`config.mk`:
```
export PLATFORM = asap7
export DESIGN_NAME = pixel_frame_sequencer
export DESIGN_NICKNAME = d
export VERILOG_FILES = /design/src/rtl/pixel_frame_sequencer.sv
export SDC_FILE = /design/constraint.sdc
export NUM_CORES = 1
export LEC_CHECK = 0
export ABC_AREA = 1
export BUFFER_PORTS_ARGS = -buffer_cell BUFx4_ASAP7_75t_R
export CAP_MARGIN = 20
export CORE_MARGIN = 1.5
export CORE_UTILIZATION = 50
export CORNER = BC
export CTS_BUF_LIST = BUFx8_ASAP7_75t_R
export CTS_CLUSTER_SIZE = 8
export DETAILED_ROUTE_END_ITERATION = 8
export PLACE_DENSITY = 0.72
export SLEW_MARGIN = 20
export SYNTH_ARGS = -nofsm -noshare
export SYNTH_HDL_FRONTEND = slang
export SYNTH_SLANG_ARGS = --single-unit
```
`constraint.sdc`:
```
# times in ps, capacitances in fF
create_clock -name clk -period 305 [get_ports clk]
set_input_delay 61 -clock clk [delete_from_list [all_inputs] [get_ports clk]]
set_output_delay 61 -clock clk [all_outputs]
set_load 1 [all_outputs]
```
`src/rtl/pixel_frame_sequencer.sv`:
```
// Frame sequencer for the pixel array: erase/expose/convert phases with run-time
// durations, followed by a raster readout with a valid/ready handshake.
module pixel_frame_sequencer #(
    parameter int ROWS  = 4,
    parameter int COLS  = 4,
    parameter int CNT_W = 16
) (
    input  logic                                      clk,
    input  logic                                      reset_n,
    input  logic                                      start,
    input  logic                                      continuous,
    input  logic                                      stop,
    input  logic                                      abort,
    input  logic [CNT_W-1:0]                          t_erase,
    input  logic [CNT_W-1:0]                          t_expose,
    input  logic [CNT_W-1:0]                          t_convert,
    output logic                                      erase,
    output logic                                      expose,
    output logic                                      convert,
    output logic                                      rd_valid,
    input  logic                                      rd_ready,
    output logic [((ROWS > 1) ? $clog2(ROWS) : 1)-1:0] row_addr,
    output logic [((COLS > 1) ? $clog2(COLS) : 1)-1:0] col_addr,
    output logic                                      busy,
    output logic                                      frame_done
);

    localparam int ROW_W = (ROWS > 1) ? $clog2(ROWS) : 1;
    localparam int COL_W = (COLS > 1) ? $clog2(COLS) : 1;
    localparam logic [ROW_W-1:0] ROW_LAST = ROW_W'(ROWS - 1);
    localparam logic [COL_W-1:0] COL_LAST = COL_W'(COLS - 1);

    localparam logic [2:0] S_IDLE    = 3'd0;
    localparam logic [2:0] S_ERASE   = 3'd1;
    localparam logic [2:0] S_EXPOSE  = 3'd2;
    localparam logic [2:0] S_CONVERT = 3'd3;
    localparam logic [2:0] S_READ    = 3'd4;

    logic [2:0]       state_reg;
    logic [CNT_W-1:0] cnt_reg;
    logic [CNT_W-1:0] t_expose_reg;
    logic [CNT_W-1:0] t_convert_reg;
    logic             cont_reg;
    logic             stop_reg;
    logic             stop_pend;

    // The counter holds remaining cycles minus one, so a zero duration still lasts a cycle.
    function automatic logic [CNT_W-1:0] phase_len(input logic [CNT_W-1:0] t);
        return (t == '0) ? '0 : t - CNT_W'(1);
    endfunction

    assign stop_pend = stop_reg | stop;

    always_ff @(posedge clk or negedge reset_n) begin
        if (!reset_n) begin
            state_reg     <= S_IDLE;
            cnt_reg       <= '0;
            t_expose_reg  <= '0;
            t_convert_reg <= '0;
            cont_reg      <= 1'b0;
            stop_reg      <= 1'b0;
            erase         <= 1'b0;
            expose        <= 1'b0;
            convert       <= 1'b0;
            rd_valid      <= 1'b0;
            row_addr      <= '0;
            col_addr      <= '0;
            busy          <= 1'b0;
            frame_done    <= 1'b0;
        end else begin
            frame_done <= 1'b0;
            if (abort) begin
                state_reg <= S_IDLE;
                cnt_reg   <= '0;
                cont_reg  <= 1'b0;
                stop_reg  <= 1'b0;
                erase     <= 1'b0;
                expose    <= 1'b0;
                convert   <= 1'b0;
                rd_valid  <= 1'b0;
                row_addr  <= '0;
                col_addr  <= '0;
                busy      <= 1'b0;
            end else begin
                if (state_reg != S_IDLE) stop_reg <= stop_pend;
                case (state_reg)
                    S_IDLE: begin
                        if (start) begin
                            state_reg     <= S_ERASE;
                            erase         <= 1'b1;
                            busy          <= 1'b1;
                            cnt_reg       <= phase_len(t_erase);
                            t_expose_reg  <= t_expose;
                            t_convert_reg <= t_convert;
                            cont_reg      <= continuous;
                            stop_reg      <= 1'b0;
                        end
                    end
                    S_ERASE: begin
                        if (cnt_reg == '0) begin
                            state_reg <= S_EXPOSE;
                            erase     <= 1'b0;
                            expose    <= 1'b1;
                            cnt_reg   <= phase_len(t_expose_reg);
                        end else begin
                            cnt_reg <= cnt_reg - CNT_W'(1);
                        end
                    end
                    S_EXPOSE: begin
                        if (cnt_reg == '0) begin
                            state_reg <= S_CONVERT;
                            expose    <= 1'b0;
                            convert   <= 1'b1;
                            cnt_reg   <= phase_len(t_convert_reg);
                        end else begin
                            cnt_reg <= cnt_reg - CNT_W'(1);
                        end
                    end
                    S_CONVERT: begin
                        if (cnt_reg == '0) begin
                            state_reg <= S_READ;
                            convert   <= 1'b0;
                            rd_valid  <= 1'b1;
                        end else begin
                            cnt_reg <= cnt_reg - CNT_W'(1);
                        end
                    end
                    S_READ: begin
                        if (rd_ready) begin
                            if (col_addr != COL_LAST) begin
                                col_addr <= col_addr + COL_W'(1);
                            end else begin
                                col_addr <= '0;
                                if (row_addr != ROW_LAST) begin
                                    row_addr <= row_addr + ROW_W'(1);
                                end else begin
                                    row_addr   <= '0;
                                    rd_valid   <= 1'b0;
                                    frame_done <= 1'b1;
                                    // A stop seen on this very cycle still ends the loop.
                                    if (cont_reg && !stop_pend) begin
                                        state_reg     <= S_ERASE;
                                        erase         <= 1'b1;
                                        cnt_reg       <= phase_len(t_erase);
                                        t_expose_reg  <= t_expose;
                                        t_convert_reg <= t_convert;
                                    end else begin
                                        state_reg <= S_IDLE;
                                        busy      <= 1'b0;
                                        cont_reg  <= 1'b0;
                                        stop_reg  <= 1'b0;
                                    end
                                end
                            end
                        end
                    end
                    default: begin
                        state_reg <= S_IDLE;
                        busy      <= 1'b0;
                    end
                endcase
            end
        end
    end

endmodule

```
==> out/metrics.yaml, run 1 <==
die:
  ios: 65
  num_rows: 46
  die_h_um: 15.6
  die_area_um2: 243
  start_util_pct: 50.8
  fp.dieW_um: 15.6
  core_area_um2: 156
clocking:
  cts_buffer_depth: 2
  cts.reportedPaths.clkPinSlew_ps: 12
  clock-root-buffer: "BUFx8"
  hold_buffers: 0
  clock_latency_ps: 42
  cts_buffers: 9
  cts_tree: "built"
  cts_sinks: 63
  postCtsSetupBuffers: 0
  h-tree-depth: 3
  cts_resized: 0
setup_path:
  end_kind: "register"
  startpoint_type: "register"
  cp.arrival_ps: 303
  path_class: "reg -> reg"
  path_common_cell: "NAND2x2"
  path_max_fanout: 15
  path_cells: "NAND2x2 > NOR2x2 > NAND2x2 > NOR2x2 > NAND2x2 > BUFx3 > INVx1 > AO21x1 > OA211x2"
  cpPeakStageDelay_ps: 60
  crit_path_top_delay_cell: "DFFASRHQNx1"
  crit_required_ps: 341
power:
  internal_power_uw: 1240
  p_seq_share_pct: 29.0
  clock_power_share_pct: 13.3
  p_sw_uw: 1030
  leakagePower_uw: 0.0508
  ir_worst_vdd_mv: 5.69
  power_density_nw_per_um2: 24600
  swShare_pct: 45.3
  combinationalPowerShare_pct: 57.7
yosys:
  yosys_warnings: 1
  syn_area_um2: 79.1
  synth.distinct_cells: 35
  ys_seq_elements: 63
  synth_xor_xnor_area_share_pct: 7.10
  synth_cells: 624
  syn_area_per_cell_um2: 0.127
  synth-compound-area-share_pct: 21.4
  synth_comb_area_leader: "simple AND/OR/NAND/NOR gates"
  seq_area_frac_synth_pct: 30.2
  synth_adder_area_share_pct: 0
  yosys.area_share.simple_pct: 34.5
cells_and_area:
  mostFrequentLayoutCell: "NAND2x1"
  fillers: 876
  register_area_um2: 23.9
  drive_above_1_share_pct: 27.6
  nets: 804
  multi_input_area_um2: 49.8
  area_growth_pct: 16.6
  final_cell_mix: "NAND2x1, INVx1, NOR2x1, BUFx4"
  antenna_cells: 0
sta:
  finalWorstSetupSlack_ps: 37.9
  finalCritPeriodShare_pct: 87.6
  slew_violations: 0
  holdWs_ps: 29.0
  slew_headroom_pct: 33.7
  tightestPinTransition_ps: 212
  skew_ps: 3.93
  setup-tns-final_ps: 0
  fmax_mhz: 3740
  period_needed_ps: 267
  hold_viol: 0
  rsz0062_at_grt: "no"
  setup_viol_count_final: 0
placed_design:
  port_buffers: 64
  place_ws_ps: 38.0
  routabilityCongestion: 0.562
  place_hpwl_mm: 1.30
grt:
  gr-total-overflow: 0
  grt_max_degree: 64
  grt_pass1_wl_mm: 2.62
  grt_pass1_vias: 5237
  grtUsageTotal_pct: 8.24
routing:
  avgRoutedWirePerCell_um: 1.89
  vias: 5522
  first_iter_violations: 127
  drcViolationCount: 0
  ant_nets: 0
  firstDrtPassIters: 3
  viasPerCell: 6.53
  wirelength_mm: 1.60
min_path:
  min_path_type: "in -> async"
run_status:
  status: "completed"
flow_run:
  cap_violations: 0
-- kinds of logic after synthesis --
family | after synthesis
AOI/OAI and AO/OA | 154
xor gates and xnor gates | 35
buffers and inverters | 97
DFF | 63
other | 1
and+or+nand+nor | 274
-- area by class of cell --
cell class	instances	area share (%)
Clock inverter	4	0.253
Inverter	78	3.86
Timing Repair Buffer	71	7.81
Tap cell	92	2.91
Sequential cell	63	25.9
Clock buffer	12	2.28
Tie cell	63	2.99
Multi-Input combinational cell	463	54.0
-- stage by stage --
step	utilization, %	cells	instance area, um2	total power (uW)
global placement	57.8	830	89.9	1960
floorplan	-	686	81.8	1830
detailed placement	57.8	830	89.9	1970
global route	59.3	846	92.2	2360
finish	59.3	846	92.2	2270
CTS	59.3	846	92.2	2280
-- worst paths after layout --
check | from | cells past startpoint | slack, ps | endpoint
max reg2reg | cnt_reg[0] | 9 | 38 | expose
max | cnt_reg[0] | 9 | 38 | expose
min in group clk | t_convert[10] | 2 | 38 | t_convert_reg[10]
max in group asynchronous | reset_n | 1 | 209 | state_reg[1]
min reg2reg | erase | 3 | 45 | erase
min | reset_n | 1 | 29 | col_addr[0]
-- power by group through the flow --
stage                     Sequential [uW]  Clock [uW]  Combinational [uW]
after floorplan                       628           0                1200
after global placement                661           0                1300
after global routing                  670         318                1370
after CTS                             659         305                1310
final                                 658         302                1310
after detailed placement              664           0                1310
-- routing by layer --
layer  global-route usage (%)  vias up  wire length [um]
M7                          0        -                 0
M6                          0        0                 0
M2                       19.0     3079               639
M3                       16.7      221               803
M1                          -     2193                 -
M4                       2.09       29               121
M5                       2.05        0                35
-- cells in the mapped netlist (all sizes together) --
cell	n	share of area (%)
NAND2	120	14
INV	78	4.5
NOR2	73	8.4
DFFASRHQN	63	30
OAI21	43	6.3
AO21	37	4.1
OA21	32	4.1
AOI21	27	4.0
AND3	26	3.0
XOR2	26	5.3
BUF	19	2.3
AND2	16	1.8
NAND3	14	2.8
NOR3	11	2.4
OR2	10	1.1
XNOR2	9	1.8
AOI22	7	1.3
OAI22	4	0.74
AND4	2	0.26
OR4	2	0.26
AO221	1	0.18
AOI211	1	0.22
AOI221	1	0.26
OA211	1	0.15
TIEHI	1	0.055
-- critical path, delay by kind of cell, from the launching register on --
kind	cells	cell delay, ps
AND/OR/NAND/NOR	5	98
AO/OA/AOI/OAI	2	45
buffers and inverters	2	54
flip-flops	1	60
(Power assumes the default switching activity.)
==> run 2: changes to the inputs <==
--- a/config.mk
+++ b/config.mk
@@ -15,7 +15,6 @@
 export CTS_CLUSTER_SIZE = 8
 export DETAILED_ROUTE_END_ITERATION = 8
 export PLACE_DENSITY = 0.72
-export SLEW_MARGIN = 20
 export SYNTH_ARGS = -nofsm -noshare
 export SYNTH_HDL_FRONTEND = slang
 export SYNTH_SLANG_ARGS = --single-unit
==> constraint.sdc (replaced) <==
# times in ps, capacitances in fF
create_clock -name clk -period 333 [get_ports clk]
set_input_delay 49.95 -clock clk [delete_from_list [all_inputs] [get_ports clk]]
set_output_delay 49.95 -clock clk [all_outputs]
set_load 1 [all_outputs]
==> out/metrics.yaml, run 2 (same netlist as run 1, synthesis figures left out) <==
power:
  clock_power_share_pct: 12.5  # -0.8 points
  p_seq_share_pct: 29.2  # +0.2 points
  combinationalPowerShare_pct: 58.3  # +0.6 points
  p_total_uw: 2050  # -9.4%
  p_sw_uw: 933  # -9.3%
  power_density_nw_per_um2: 22300  # -9.2%
  internal_power_uw: 1120  # -9.6%
  swShare_pct: 45.4  # +0.067 points
  ir_worst_vdd_mv: 4.55  # -20%
  leakagePower_uw: 0.0506  # -0.36%
setup_path:
  path_cells: "NAND2x2 > NOR2x2 > NAND2x2 > NOR2x2 > NAND2x2 > BUFx3 > NOR2x1 > OAI21x1 > OAI21x1 > NAND2x1"
  cpPeakStageDelay_ps: 61  # about the same
  cp_top_family: "simple AND/OR/NAND/NOR gates"
  path_common_cell: "NAND2x2"
  critPathBufInv: 1  # -1
  crit_required_ps: 361  # +20 ps
  crit_path_top_delay_cell: "DFFASRHQNx1"
  ff2ff_setup_slack_ps: 63  # +25 ps
  r2r-start: "cnt_reg[0]"
  cp.arrival_ps: 298  # -5 ps
  startpoint_type: "register"
  end_kind: "register"
  ff2ff_path_depth: 10  # +1
  path_class: "reg -> reg"
  path_max_fanout: 16  # +1
  r2r-end: "cnt_reg[0]"
die:
  core_area_um2: 156  # unchanged
  die_area_um2: 243  # unchanged
  fp.dieW_um: 15.6  # unchanged
  start_util_pct: 50.8  # unchanged
  die_h_um: 15.6  # unchanged
  ios: 65  # unchanged
  num_rows: 46  # unchanged
min_path:
  min_path_type: "in -> async"
clocking:
  clock-root-buffer: "BUFx8"
  cts_resized: 0  # unchanged
  cts_sinks: 63  # unchanged
  hold_buffers: 0  # unchanged
  cts.reportedPaths.clkPinSlew_ps: 11  # about the same
  cts_tree: "built"
  postCtsSetupBuffers: 0  # unchanged
  h-tree-depth: 3  # unchanged
  cts_buffer_depth: 2  # unchanged
  clock_latency_ps: 42  # about the same
  cts_buffers: 9  # unchanged
cells_and_area:
  multi_input_area_um2: 49.8  # unchanged
  register_area_um2: 23.9  # unchanged
  post-route-cell-area_um2: 91.9  # -0.28%
  area_growth_pct: 16.3
  nets: 804  # unchanged
  fillers: 856  # -2.3%
  utilization_pct: 59.1  # -0.17 points
  drive_above_1_share_pct: 27.3  # -0.33 points
  antenna_cells: 0  # unchanged
  mostFrequentLayoutCell: "NAND2x1"
  final_cell_mix: "NAND2x1, INVx1, NOR2x1, BUFx4"
routing:
  avgRoutedWirePerCell_um: 1.86  # -1.6%
  drcViolationCount: 0  # unchanged
  first_iter_violations: 114  # -10%
  firstDrtPassIters: 3  # unchanged
  vias: 5536  # +0.25%
  ant_nets: 0  # unchanged
  wirelength_mm: 1.57  # -1.9%
  viasPerCell: 6.56  # +0.49%
grt:
  grt_pass1_vias: 5127  # -2.1%
  grt_pass1_wl_mm: 2.54  # -3.0%
  gr-total-overflow: 0  # unchanged
  grtUsageTotal_pct: 8.04  # -0.20 points
  grt_max_degree: 64  # unchanged
sta:
  setup_viol_count_final: 0  # unchanged
  skew_ps: 3.33  # -0.607 ps
  hold_viol: 0  # unchanged
  period_needed_ps: 270  # +3.34 ps
  slew_headroom_pct: 48.8  # +15 points
  tightestPinTransition_ps: 164  # -48.2 ps
  fmax_mhz: 3700  # -1.2%
  setup-tns-final_ps: 0  # unchanged
  slew_violations: 0  # unchanged
  finalCritPeriodShare_pct: 81.2  # -6.4 points
  rsz0062_at_grt: "no"
placed_design:
  port_buffers: 64  # unchanged
  routabilityCongestion: 0.572  # +1.8%
  place_hpwl_mm: 1.28  # -0.93%
  dpl_cell_area_um2: 89.9  # unchanged
run_status:
  status: "completed"
flow_run:
  cap_violations: 0  # unchanged
[run 2: how the worst max path moves through the flow]
stage | cells after the start | end | startpoint
2_1_floorplan | 11 | cnt_reg[1] | cnt_reg[0]
3_3_place_gp | 9 | cnt_reg[13] | t_erase[0]
3_5_place_dp | 9 | cnt_reg[14] | t_erase[0]
4_1_cts | 10 | cnt_reg[8] | cnt_reg[0]
5_1_grt | 10 | cnt_reg[8] | cnt_reg[0]
6_report | 10 | cnt_reg[0] | cnt_reg[0]
[run 2: stage by stage]
stage	hold WS (ps)	worst slack [ps]	std cells
finish	19.8	62.5	844
global route	25.8	53.1	844
global placement	44.3	67.2	830
detailed placement	44.8	62.3	830
CTS	27.5	63.9	844
floorplan	33.0	91.8	686
[run 2: per-layer routing]
metal	track usage [%]	wire length, um	vias up
M5	2.28	41	0
M2	18.6	630	3060
M7	0	0	-
M1	-	-	2191
M6	0	0	0
M3	16.0	765	251
M4	2.17	131	34
[run 2: final cells by class]
cell class              instances  share of cell area, %
multi-input cells             463                   54.2
flip-flops and latches         63                   26.0
repair buffers                 71                   7.83
inverters                      78                   3.87
tie cells                      63                   3.00
well taps                      92                   2.92
clock buffers                  11                   2.09
clock inverters                 3                  0.159
[run 2: power by group through the flow]
stage          Combinational (uW)  Sequential [uW]  Clock, uW
2_1_floorplan                1100              575          0
3_3_place_gp                 1190              603          0
3_5_place_dp                 1200              607          0
4_1_cts                      1200              602        258
5_1_grt                      1250              611        268
6_report                     1200              601        256
==> run 3: changes to the inputs <==
--- a/config.mk
+++ b/config.mk
@@ -5,7 +5,7 @@
 export SDC_FILE = /design/constraint.sdc
 export NUM_CORES = 1
 export LEC_CHECK = 0
-export ABC_AREA = 1
+export ABC_AREA = 0
 export BUFFER_PORTS_ARGS = -buffer_cell BUFx4_ASAP7_75t_R
 export CAP_MARGIN = 20
 export CORE_MARGIN = 1.5
@@ -14,7 +14,7 @@
 export CTS_BUF_LIST = BUFx8_ASAP7_75t_R
 export CTS_CLUSTER_SIZE = 8
 export DETAILED_ROUTE_END_ITERATION = 8
-export PLACE_DENSITY = 0.72
+export PLACE_DENSITY = 0.73
 export SYNTH_ARGS = -nofsm -noshare
 export SYNTH_HDL_FRONTEND = slang
 export SYNTH_SLANG_ARGS = --single-unit
==> constraint.sdc (replaced) <==
# times in ps, capacitances in fF
create_clock -name clk -period 280 [get_ports clk]
set_input_delay 42 -clock clk [delete_from_list [all_inputs] [get_ports clk]]
set_output_delay 42 -clock clk [all_outputs]
set_load 1 [all_outputs]
==> out/metrics.yaml, run 3 <==
run_status:
  status: "completed"
placed_design:
  port_buffers: 64  # unchanged
  routabilityCongestion: 0.569  # -0.58%
  dpl_cell_area_um2: 79.8  # -11%
  place_ws_ps: 29.2  # -33.1 ps
  place_hpwl_mm: 1.15  # -11%
setup_path:
  crit_required_ps: 305  # -56 ps
  startpoint_type: "register"
  r2r-start: "state_reg[1]"
  ff2ff_path_depth: 6  # -4
  ff2ff_setup_slack_ps: 24  # -38 ps
  end_kind: "register"
  path_class: "reg -> reg"
  cp.arrival_ps: 280  # -18 ps
  r2r-end: "cnt_reg[1]"
  path_max_fanout: 11  # -5
routing:
  avgRoutedWirePerCell_um: 2.07  # +11%
  vias: 5243  # -5.3%
  firstDrtPassIters: 4  # +1
  ant_nets: 0  # unchanged
  wirelength_mm: 1.48  # -5.5%
  first_iter_violations: 137  # +20%
  drcViolationCount: 0  # unchanged
  viasPerCell: 7.30  # +11%
clocking:
  cts_buffer_depth: 2  # unchanged
  hold_buffers: 0  # unchanged
  cts_sinks: 63  # unchanged
  cts_buffers: 9  # unchanged
  h-tree-depth: 3  # unchanged
  postCtsSetupBuffers: 0  # unchanged
  cts_tree: "built"
  clock_latency_ps: 40  # about the same
  cts_resized: 0  # unchanged
  cts.reportedPaths.clkPinSlew_ps: 12  # about the same
  clock-root-buffer: "BUFx8"
cells_and_area:
  mostFrequentLayoutCell: "BUFx4"
  nets: 684  # -15%
  register_area_um2: 23.9  # unchanged
  final_cell_mix: "BUFx4, DFFASRHQNx1, TIEHIx1, AO21x1, NOR2x1"
  fillers: 739  # -14%
  area_growth_pct: 19.6
  utilization_pct: 62.2  # +3.1 points
  multi_input_area_um2: 40.4  # -19%
  drive_above_1_share_pct: 32.6  # +5.4 points
  antenna_cells: 0  # unchanged
  post-route-cell-area_um2: 82.2  # -11%
yosys:
  synth.distinct_cells: 43  # +23%
  synthTopCellsByCount: "DFFASRHQNx1, AO21x1, NOR2x1, INVx1, NAND2x1"
  yosys.area.top_type: "DFFASRHQNx1"
  netlist_top_cells_area: "DFFASRHQNx1, AO21x1, NOR2x1"
  async_reset_ff_share_pct: 100  # unchanged
  yosys_warnings: 1  # unchanged
  yosysMostFrequentCell: "DFFASRHQNx1"
  seq_area_frac_synth_pct: 34.7  # +4.5 points
  ys_seq_elements: 63  # unchanged
  synth_flop_cell: "DFFASRHQNx1"
  syn_area_per_cell_um2: 0.138  # +8.5%
  syn_area_um2: 68.8  # -13%
  synth_top_area_share_pct: 34.7  # +4.5 points
  synth_cells: 500  # -20%
flow_run:
  cap_violations: 0  # unchanged
sta:
  rsz0062_at_grt: "no"
  slew_violations: 0  # unchanged
  finalWorstSetupSlack_ps: 24.4  # -38.2 ps
  fmax_mhz: 3910  # +5.8%
  period_needed_ps: 256  # -14.8 ps
  skew_ps: 2.39  # -0.937 ps
  setup-tns-final_ps: 0  # unchanged
  tightestPinTransition_ps: 129  # -35.2 ps
  hold_viol: 0  # unchanged
  setup_viol_count_final: 0  # unchanged
  finalCritPeriodShare_pct: 91.3  # +10 points
  slew_headroom_pct: 59.8  # +11 points
grt:
  grt_max_degree: 64  # unchanged
  grt_pass1_wl_mm: 2.39  # -5.7%
  gr-total-overflow: 0  # unchanged
  grtUsageTotal_pct: 8.55  # +0.51 points
  grt_pass1_vias: 4849  # -5.4%
min_path:
  min_path_type: "in -> reg"
  holdCritStartpoint: "t_expose[6]"
  hold_depth: 2
  min_to: "t_expose_reg[6]"
die:
  fp.dieW_um: 14.7  # -5.4%
  start_util_pct: 52.0  # +1.2 points
  core_area_um2: 132  # -15%
  num_rows: 42  # -8.7%
  die_h_um: 14.7  # -5.4%
  ios: 65  # unchanged
  die_area_um2: 217  # -11%
power:
  ir_worst_vdd_mv: 7.24  # +59%
  leakagePower_uw: 0.0441  # -13%
  power_density_nw_per_um2: 30000  # +34%
## run 3: changes by cell type in the layout (fill, tap and decap cells not counted), sizes merged, moves of 15 or more
cell and delta:
AND4 +25, OR3 +16, NAND2 -91, INV -47, OAI21 -22, BUF +20, NOR2 -31, XOR2 -15
## run 3: layout make-up
| type | instances | area share, % |
|---|---|---|
| clock buffers | 13 | 2.77 |
| clock inverters | 3 | 0.231 |
| inverters | 31 | 1.70 |
| multi-input cells | 372 | 49.2 |
| flip-flops and latches | 63 | 29.0 |
| well taps | 84 | 2.98 |
| tie cells | 63 | 3.35 |
| repair buffers | 89 | 10.7 |
## run 3: worst max path at each step
| stage | slack [ps] | end | cells past startpoint | startpoint |
|---|---|---|---|---|
| 2_1_floorplan | 54 | cnt_reg[11] | 7 | cnt_reg[0] |
| 3_3_place_gp | 32 | cnt_reg[1] | 7 | t_erase[3] |
| 3_5_place_dp | 29 | cnt_reg[1] | 6 | state_reg[1] |
| 4_1_cts | 27 | cnt_reg[1] | 6 | state_reg[1] |
| 5_1_grt | 19 | cnt_reg[1] | 6 | state_reg[1] |
| 6_report | 24 | cnt_reg[1] | 6 | state_reg[1] |
## run 3: metrics by stage
step	total power [uW]	hold slack, ps	instances
4_1_cts	2460	18.4	718
3_3_place_gp	2110	43.3	702
5_1_grt	2550	17.9	718
3_5_place_dp	2120	44.0	702
2_1_floorplan	1930	25.1	562
6_report	2460	19.5	718
## run 3: worst max-delay path, cell delays in order, from the launching register on
cell	delay (ps)
DFFASRHQNx1	57
AND2x2	31
AND2x2	24
AND5x1	32
OA22x2	30
NAND2x1	41
OAI22x1	20
## run 3: power breakdown
group | switching (uW) | internal [uW] | leakage [uW] | total, uW
sequential | 191 | 511 | 0.00705 | 702
clock | 129 | 213 | 0.00209 | 342
combinational | 684 | 737 | 0.0349 | 1420
## run 3: logic make-up after synthesis
logic type | Yosys count | share of synthesized area (%)
simple gates | 179 | 24.7
other cells | 1 | 0.0636
flops | 63 | 34.7
buf+inv | 64 | 6.40
xor+xnor | 32 | 7.46
compound gates | 161 | 26.7
## run 3: layer usage
metal | routed length [um] | GRT usage [%]
M2 | 579 | 20.0
M3 | 717 | 16.8
M4 | 135 | 2.20
M5 | 51 | 2.72
M6 | 0 | 0
M7 | 0 | 0
